$ cat config.mk
export PLATFORM = ihp-sg13g2
export DESIGN_NAME = reg_file_writer
export DESIGN_NICKNAME = d
export VERILOG_FILES = /design/src/rtl/reg_file_writer.sv
export SDC_FILE = /design/constraint.sdc
export NUM_CORES = 1
export LEC_CHECK = 0
export BUFFER_PORTS_ARGS = -buffer_cell sg13g2_buf_2
export CAP_MARGIN = 20
export CORE_MARGIN = 20
export CORE_UTILIZATION = 48
export CTS_BUF_LIST = sg13g2_buf_8
export DETAILED_ROUTE_END_ITERATION = 10
export GPL_TIMING_DRIVEN = 0
export PLACE_DENSITY = 0.9
export SLEW_MARGIN = 20
export SYNTH_ARGS = -nofsm -noshare
export SYNTH_HDL_FRONTEND = slang
export SYNTH_SLANG_ARGS = --single-unit
$ cat constraint.sdc
create_clock -name clk -period 2.2 [get_ports clk]
set_clock_uncertainty 0.2 [all_clocks]
set_input_delay 0.11 -clock clk [delete_from_list [all_inputs] [get_ports clk]]
set_output_delay 0.11 -clock clk [all_outputs]
set_load 0.01 [all_outputs]
$ cat src/rtl/reg_file_writer.sv
// -----------------------------------------------------------------------------
// reg_file_writer
//
// Purpose:
//   Funnels three result producers (alu, mul, ld) onto a single register-file
//   write port. One request is accepted per cycle under round-robin priority.
//   Accepted writes appear on the write port one cycle later from registers.
//   Writes to register 0 complete their handshake but never raise the write
//   enable. An optional pending-register scoreboard tracks destinations that
//   the issue stage has claimed and that are still awaiting writeback.
//
// Configuration macro:
//   OPT_WRITER_SCOREBOARD_EN - when defined, the out_pending scoreboard is
//                              built. When undefined, out_pending is tied to 0
//                              and the claim inputs are ignored.
//
// Ports:
//   clk, rst_n                 clock, asynchronous active-low reset
//   in_<p>_valid/sel/data      producer request (p = alu, mul, ld)
//   out_<p>_ready              combinational grant, at most one high
//   in_claim_en/sel            issue-stage claim of a destination register
//   out_write_en/sel/data      registered register-file write port
//   out_pending                per-register "awaiting writeback" flags
//   out_busy                   OR of all producer valids
// -----------------------------------------------------------------------------
module reg_file_writer #(
  parameter int unsigned DATA_WIDTH = 32,
  parameter int unsigned NUM_REGS   = 16
) (
  input  logic                        clk,
  input  logic                        rst_n,

  input  logic                        in_alu_valid,
  input  logic [$clog2(NUM_REGS)-1:0] in_alu_sel,
  input  logic [DATA_WIDTH-1:0]       in_alu_data,
  output logic                        out_alu_ready,

  input  logic                        in_mul_valid,
  input  logic [$clog2(NUM_REGS)-1:0] in_mul_sel,
  input  logic [DATA_WIDTH-1:0]       in_mul_data,
  output logic                        out_mul_ready,

  input  logic                        in_ld_valid,
  input  logic [$clog2(NUM_REGS)-1:0] in_ld_sel,
  input  logic [DATA_WIDTH-1:0]       in_ld_data,
  output logic                        out_ld_ready,

  input  logic                        in_claim_en,
  input  logic [$clog2(NUM_REGS)-1:0] in_claim_sel,

  output logic                        out_write_en,
  output logic [$clog2(NUM_REGS)-1:0] out_write_sel,
  output logic [DATA_WIDTH-1:0]       out_write_data,
  output logic [NUM_REGS-1:0]         out_pending,
  output logic                        out_busy
);

  localparam int unsigned SelW = $clog2(NUM_REGS);

  // Source indices: 0 = alu, 1 = mul, 2 = ld.
  logic [2:0]            w_valid;
  logic [1:0]            w_cand [3];
  logic                  w_xfer;
  logic [1:0]            w_grant_idx;
  logic [2:0]            w_grant;
  logic [SelW-1:0]       w_sel;
  logic [DATA_WIDTH-1:0] w_data;
  logic [1:0]            w_rr_next;

  logic [1:0]            r_rr_ptr;
  logic                  r_write_en;
  logic [SelW-1:0]       r_write_sel;
  logic [DATA_WIDTH-1:0] r_write_data;

  // Requests are masked during reset so no grant or transfer can occur.
  assign w_valid = {in_ld_valid, in_mul_valid, in_alu_valid} & {3{rst_n}};

  // Search order starting at the priority pointer, wrapping mod 3.
  always_comb begin
    case (r_rr_ptr)
      2'd1: begin
        w_cand[0] = 2'd1;
        w_cand[1] = 2'd2;
        w_cand[2] = 2'd0;
      end
      2'd2: begin
        w_cand[0] = 2'd2;
        w_cand[1] = 2'd0;
        w_cand[2] = 2'd1;
      end
      default: begin
        w_cand[0] = 2'd0;
        w_cand[1] = 2'd1;
        w_cand[2] = 2'd2;
      end
    endcase
  end

  // First valid candidate in search order wins.
  always_comb begin
    w_xfer      = 1'b0;
    w_grant_idx = 2'd0;
    for (int i = 0; i < 3; i++) begin
      if (!w_xfer && w_valid[w_cand[i]]) begin
        w_xfer      = 1'b1;
        w_grant_idx = w_cand[i];
      end
    end
  end

  always_comb begin
    w_grant = 3'b000;
    if (w_xfer) begin
      w_grant[w_grant_idx] = 1'b1;
    end
  end

  assign out_alu_ready = w_grant[0];
  assign out_mul_ready = w_grant[1];
  assign out_ld_ready  = w_grant[2];

  // Payload of the granted producer.
  always_comb begin
    case (w_grant_idx)
      2'd1: begin
        w_sel  = in_mul_sel;
        w_data = in_mul_data;
      end
      2'd2: begin
        w_sel  = in_ld_sel;
        w_data = in_ld_data;
      end
      default: begin
        w_sel  = in_alu_sel;
        w_data = in_alu_data;
      end
    endcase
  end

  assign w_rr_next = (w_grant_idx == 2'd2) ? 2'd0 : (w_grant_idx + 2'd1);

  // Arbitration pointer and registered write port.
  always_ff @(posedge clk or negedge rst_n) begin
    if (!rst_n) begin
      r_rr_ptr     <= 2'd0;
      r_write_en   <= 1'b0;
      r_write_sel  <= '0;
      r_write_data <= '0;
    end else begin
      if (w_xfer) begin
        r_rr_ptr <= w_rr_next;
      end
      // Register 0 is hardwired: the handshake completes but nothing is written
      // and the last real write payload is kept on the port.
      if (w_xfer && (w_sel != '0)) begin
        r_write_en   <= 1'b1;
        r_write_sel  <= w_sel;
        r_write_data <= w_data;
      end else begin
        r_write_en   <= 1'b0;
      end
    end
  end

  assign out_write_en   = r_write_en;
  assign out_write_sel  = r_write_sel;
  assign out_write_data = r_write_data;
  assign out_busy       = in_alu_valid | in_mul_valid | in_ld_valid;

`ifdef OPT_WRITER_SCOREBOARD_EN
  logic [NUM_REGS-1:0] r_pending;
  logic [NUM_REGS-1:0] w_pending_d;

  // Clear on writeback first, then set on claim so a same-cycle claim wins.
  always_comb begin
    w_pending_d = r_pending;
    if (w_xfer) begin
      w_pending_d[w_sel] = 1'b0;
    end
    if (in_claim_en) begin
      w_pending_d[in_claim_sel] = 1'b1;
    end
    w_pending_d[0] = 1'b0;
  end

  always_ff @(posedge clk or negedge rst_n) begin
    if (!rst_n) begin
      r_pending <= '0;
    end else begin
      r_pending <= w_pending_d;
    end
  end

  assign out_pending = r_pending;
`else
  logic w_unused_claim;

  assign w_unused_claim = in_claim_en ^ (^in_claim_sel);
  assign out_pending    = '0;
`endif

endmodule

[Yosys cells after proc, flatten, opt, wreduce, memory -nomap -nowiden]
Cells that the tools add are included.
Storage, ports and cells
  output and inout bits: 57
  bits in read-only memories: 0
  memories: 0
  logic and storage cells: 44
  input port bits: 118
  latch bits: 0
  flip-flop bits (word level): 39
  bits in writable memories: 0
Operators by class
  reduce and logical (&&, ||, !) cells: 7
  magnitude comparators: 5
  $mul: 0
  shift-type cells: 0
  bitwise gates (word level): 3
  divide/modulo/power cells: 0
  add/sub/neg operators: 1
  muxes and demuxes: 20
  equal/unequal tests: 4
Operators by type and width (number)
  32-bit case mux with 2 select lines: 1
  2-bit by 3-bit < comparator with 1-bit output (second input constant): 4
  6-bit case mux with 2 select lines: 1
  1-bit two-way mux: 8
  2-bit two-way mux: 4
  4-bit case mux with 2 select lines: 1
  1-bit binary-select mux with 2-bit select: 3
  2-bit by 1-bit == test with 1-bit output (second input constant): 2
  2-bit == test (second input constant): 2
  1-bit logical AND: 4
  4-bit nonzero test: 1
  3-bit bitwise AND: 1
  3-bit two-way mux: 1
  2-bit by 1-bit adder with 2-bit output (second input constant): 1
  1-bit demux with 2-bit select: 1
  2-bit by 1-bit >= comparator with 1-bit output (second input constant): 1
  1-bit logical NOT: 2
  1-bit bitwise OR: 2

[Depth between registers and ports, before layout]
  depth after elaboration: 16
  gate-level depth with buffers: 10
  mapped depth without buffers: 6

[Worst setup path before layout]
No wires, ideal clock.
  kind: register to register
  start: register r_rr_ptr[1]
  end: register r_write_data[10], in the netlist out_write_data[10]
  setup slack: 727 ps
  path buffers: 3
  setup time: 122 ps
  cell stages (with the launch flop): 10
  arrival: 1151 ps
  period minus slack after synthesis: 1473 ps
  data required time: 1878 ps
  cell sequence: dfrbpq_1 nand2b_1 a21o_1 a21oi_1 or2_1 buf_8 o21ai_1 buf_4 buf_8 mux2_1
Between the ends
  longest elaborated chain between the ends: 15
  elaborated cells on any way between the ends: 25
  those cells by class: 4 x eq/ne; 15 x mux; 6 x reduce/logical
RTL lines
  start: declaration: line 70  | logic [1:0] r_rr_ptr;
  start signal: assignment: line 151  | r_rr_ptr <= w_rr_next;
  2-bit == test or 2-bit by 1-bit == test with 1-bit output (tied branches): line 80  | case (r_rr_ptr)
  6-bit case mux with 2 select lines *: line 80
  1-bit binary-select mux with 2-bit select: line 104  | if (!w_xfer && w_valid[w_cand[i]]) begin
  1-bit two-way mux (not written as such): line 104
  1-bit two-way mux: line 104
  1-bit logical NOT: line 104
  1-bit logical AND: line 104
  1-bit two-way mux: line 104
  1-bit logical NOT: line 104
  1-bit logical AND: line 104
  2-bit two-way mux: line 104
  2-bit == test or 2-bit by 1-bit == test with 1-bit output (tied branches): line 124  | case (w_grant_idx)
  4-bit case mux with 2 select lines: line 124
  4-bit nonzero test: line 155  | if (w_xfer && (w_sel != '0)) begin
  1-bit logical AND: line 155
  end signal: assignment: line 158  | r_write_data <= w_data;
  end: declaration: line 73  | logic [DATA_WIDTH-1:0] r_write_data;
Mark *: on every way between the ends. The rest lies on a longest branch, timed or not. The select of a mux whose other input is x is not followed.
A chain may end at the register's enable or synchronous reset.

[Worst setup path in the final report]
  start: register r_rr_ptr[1]
  end: register r_write_data[18], in the netlist out_write_data[18]
Same word-level chain as after synthesis.

==> impl_metrics.yaml <==
run_status:
  status: "finished clean"
sta:
  hold_viol: 0
  setup_viol: 0
  hold_slack_ps: 19.61
  post-route-period-util_pct: 91.66
  drv_slew: 0
  max_slew_margin_pct: 90.78
  drv_fanout: 0
  tightest_slew_ps: 231.1
  max_freq_mhz: 495.9
  rsz0062_at_grt: "false"
  period_needed_ps: 2017
critical_path:
  cpLargestDelayFamily: "buffers and inverters"
  r2r_start: "r_rr_ptr[1]"
  arrival_ps: 1870
  critical_path_class: "register to register"
  critPathSlowestCell: "dfrbpq_1"
  crit_buf_inv: 6
  r2r_cells: 12
  crit_fanout: 8
  crit-reg2reg-capture: "out_write_data[18]"
  cp_cell_sequence: "nand2b_1, a21o_1, a21oi_1, or2_1, buf_8, buf_1, o21ai_1, buf_4, buf_4, buf_8, buf_2, mux2_1"
  slowest_delay_ps: 210
  crit_required_ps: 2050
  r2r_setup_slack_ps: 180
  endpoint_kind: "register"
  cp-start-kind: "register"
global_route:
  overflow: 0
  antenna_found_initial: 0
  grt_start_max_net_pins: 9
  use_metal2_pct: 24.78
  use_metal4_pct: 0
  first_global_vias: 2485
  grt_use_total_pct: 9.758
  grt_pass1_wl_um: 18160
  metal3_usage_pct: 15.41
  busiest_layer: "Metal2"
layout:
  n_antenna_cell: 0
  final_nets: 561
  final_cell_mix: "buf_2, buf_1, dfrbpq_1"
  final_common_cell: "buf_2"
  final_util_pct: 74.85
  syn2layout_area_growth_pct: 47.14
  drive_gt1_share_pct: 39.59
  final_cells: 442
cts:
  cts.path.max_buffers: 2
  cts_buffers: 9
  postCtsHoldBufs: 0
  insertion_delay_ps: 170
  cts_sinks: 39
  cts_tree: "done"
  htreeDepth: 3
  clk_pin_slew_worst_paths_ps: 30
  cts-root-buf: "buf_8"
  post_cts.repair.setup_buffers: 0
placement:
  dpl.hpwl_um: 10820
  io_buffers: 153
  routabilityCongestion: 0.6175
  dp_cells: 432
yosys:
  ys_ff_latch: 39
  synth_top_area_share_pct: 47.38
  synth.distinct_cells: 21
  syn_area_um2: 4033
  synth_cells: 240
  synth_area_leaders: "dfrbpq_1, mux2_1, a22oi_1"
  seq_area_frac_synth_pct: 47.38
  synth_largest_area_cell: "dfrbpq_1"
  yosys_warnings: 1
  syn_area_per_cell_um2: 16.81
die:
  coreArea_um2: 7929
  io_pins: 175
  start_util_pct: 50.87
  dieArea_um2: 17340
  die_w_um: 131.7
  rows: 23
  die_h_um: 131.7
  taps: 0
drt:
  firstDrtPassIters: 4
  drtIter0Drc: 111
  ant_nets: 0
  via_count: 2406
  via_per_inst: 5.443
  wl_per_cell_um: 28.44
  drt-total-wl_um: 12570
  drc_errors: 0
power_and_ir_drop:
  irDropWorstVdd_mv: 4.264
  powerDensity_nw_per_um2: 397.2
  power_mw: 2.357
  power_leakage_nw: 171.1
min_path:
  hold_start: "in_mul_data[0]"
  hold_class: "input port to register"
  min_to: "out_write_data[0]"
  holdPathStages: 4
run:
  drv_cap: 0
==> logic make-up after synthesis <==
family	count (synthesis)	share of synthesized area (%)
multiplexers	35	15.75
flip-flops	39	47.38
AND/OR/NAND/NOR	13	3.195
other	1	0.1800
AO/OA/AOI/OAI	81	20.44
buffers and inverters	71	13.05
==> registers in the layout (all words and copies together), names as in the netlist <==
register,flops
out_write_data,32
out_write_sel,4
r_rr_ptr,2
out_write_en,1
==> power by group <==
| part | switching, mW | internal, mW |
|---|---|---|
| combinational | 0.274 | 0.335 |
| sequential | 0.0611 | 1.21 |
| clock | 0.179 | 0.301 |
| total | 0.514 | 1.84 |
==> cells in the mapped netlist <==
| cell | n |
|---|---|
| inv_1 | 37 |
| nor4_1 | 1 |
| a21o_1 | 5 |
| a21oi_1 | 1 |
| buf_8 | 4 |
| buf_1 | 25 |
| nor2_1 | 1 |
| mux2_1 | 35 |
| or3_1 | 2 |
| or2_1 | 2 |
| tielo | 1 |
| inv_2 | 1 |
| or4_1 | 2 |
| a22oi_1 | 37 |
| dfrbpq_1 | 39 |
| o21ai_1 | 37 |
| nand2b_1 | 1 |
| buf_4 | 1 |
| buf_2 | 3 |
| nand2_1 | 4 |
| a221oi_1 | 1 |
==> worst max-delay path by stage <==
| stage | start | end | slack (ps) | cells past startpoint |
|---|---|---|---|---|
| global placement | rst_n | out_write_data[13] | 320 | 7 |
| CTS | r_rr_ptr[1] | out_write_data[18] | 20 | 12 |
| finish | r_rr_ptr[1] | out_write_data[18] | 180 | 12 |
| detailed placement | rst_n | out_write_data[14] | -220 | 15 |
| global route | r_rr_ptr[1] | out_write_data[8] | 30 | 12 |
| floorplan | r_rr_ptr[1] | out_write_data[10] | 730 | 9 |
==> per-stage QoR <==
step,TNS [ps],worst slack [ps],cell area (µm²)
floorplan,0,726.9,4142
global placement,0,319.1,5530
detailed placement,-5075,-222.3,5704
CTS,0,20.61,5924
global route,0,34.45,5935
finish,0,183.4,5935
==> layer usage <==
layer   vias to the layer above  routed length (µm)
Metal5                        -                   0
Metal4                        0                 204
Metal3                       50                5716
Metal2                     1104                6651
Metal1                     1252                   -
==> cell type report <==
type / instances / area [µm²]
Inverter: 38 / 208.7
Clock inverter: 1 / 5.443
Clock buffer: 9 / 212.3
Tie cell: 16 / 116.1
Sequential cell: 39 / 1911
Fill cell: 357 / 1994
Multi-Input combinational cell: 129 / 1589
Buffer: 33 / 317.5
Timing Repair Buffer: 177 / 1575
==> repair_timing <==
item	CTS	global route
resized for setup	1	4
endpoints found under the setup margin	23	23
cloned	0	0
pin swaps	0	0
==> worst min-delay path: stages <==
cell and delay (ps):
buf_2 50, a22oi_1 50, o21ai_1 40, mux2_1 80
No activity file was read; power rests on OpenSTA's default activity.
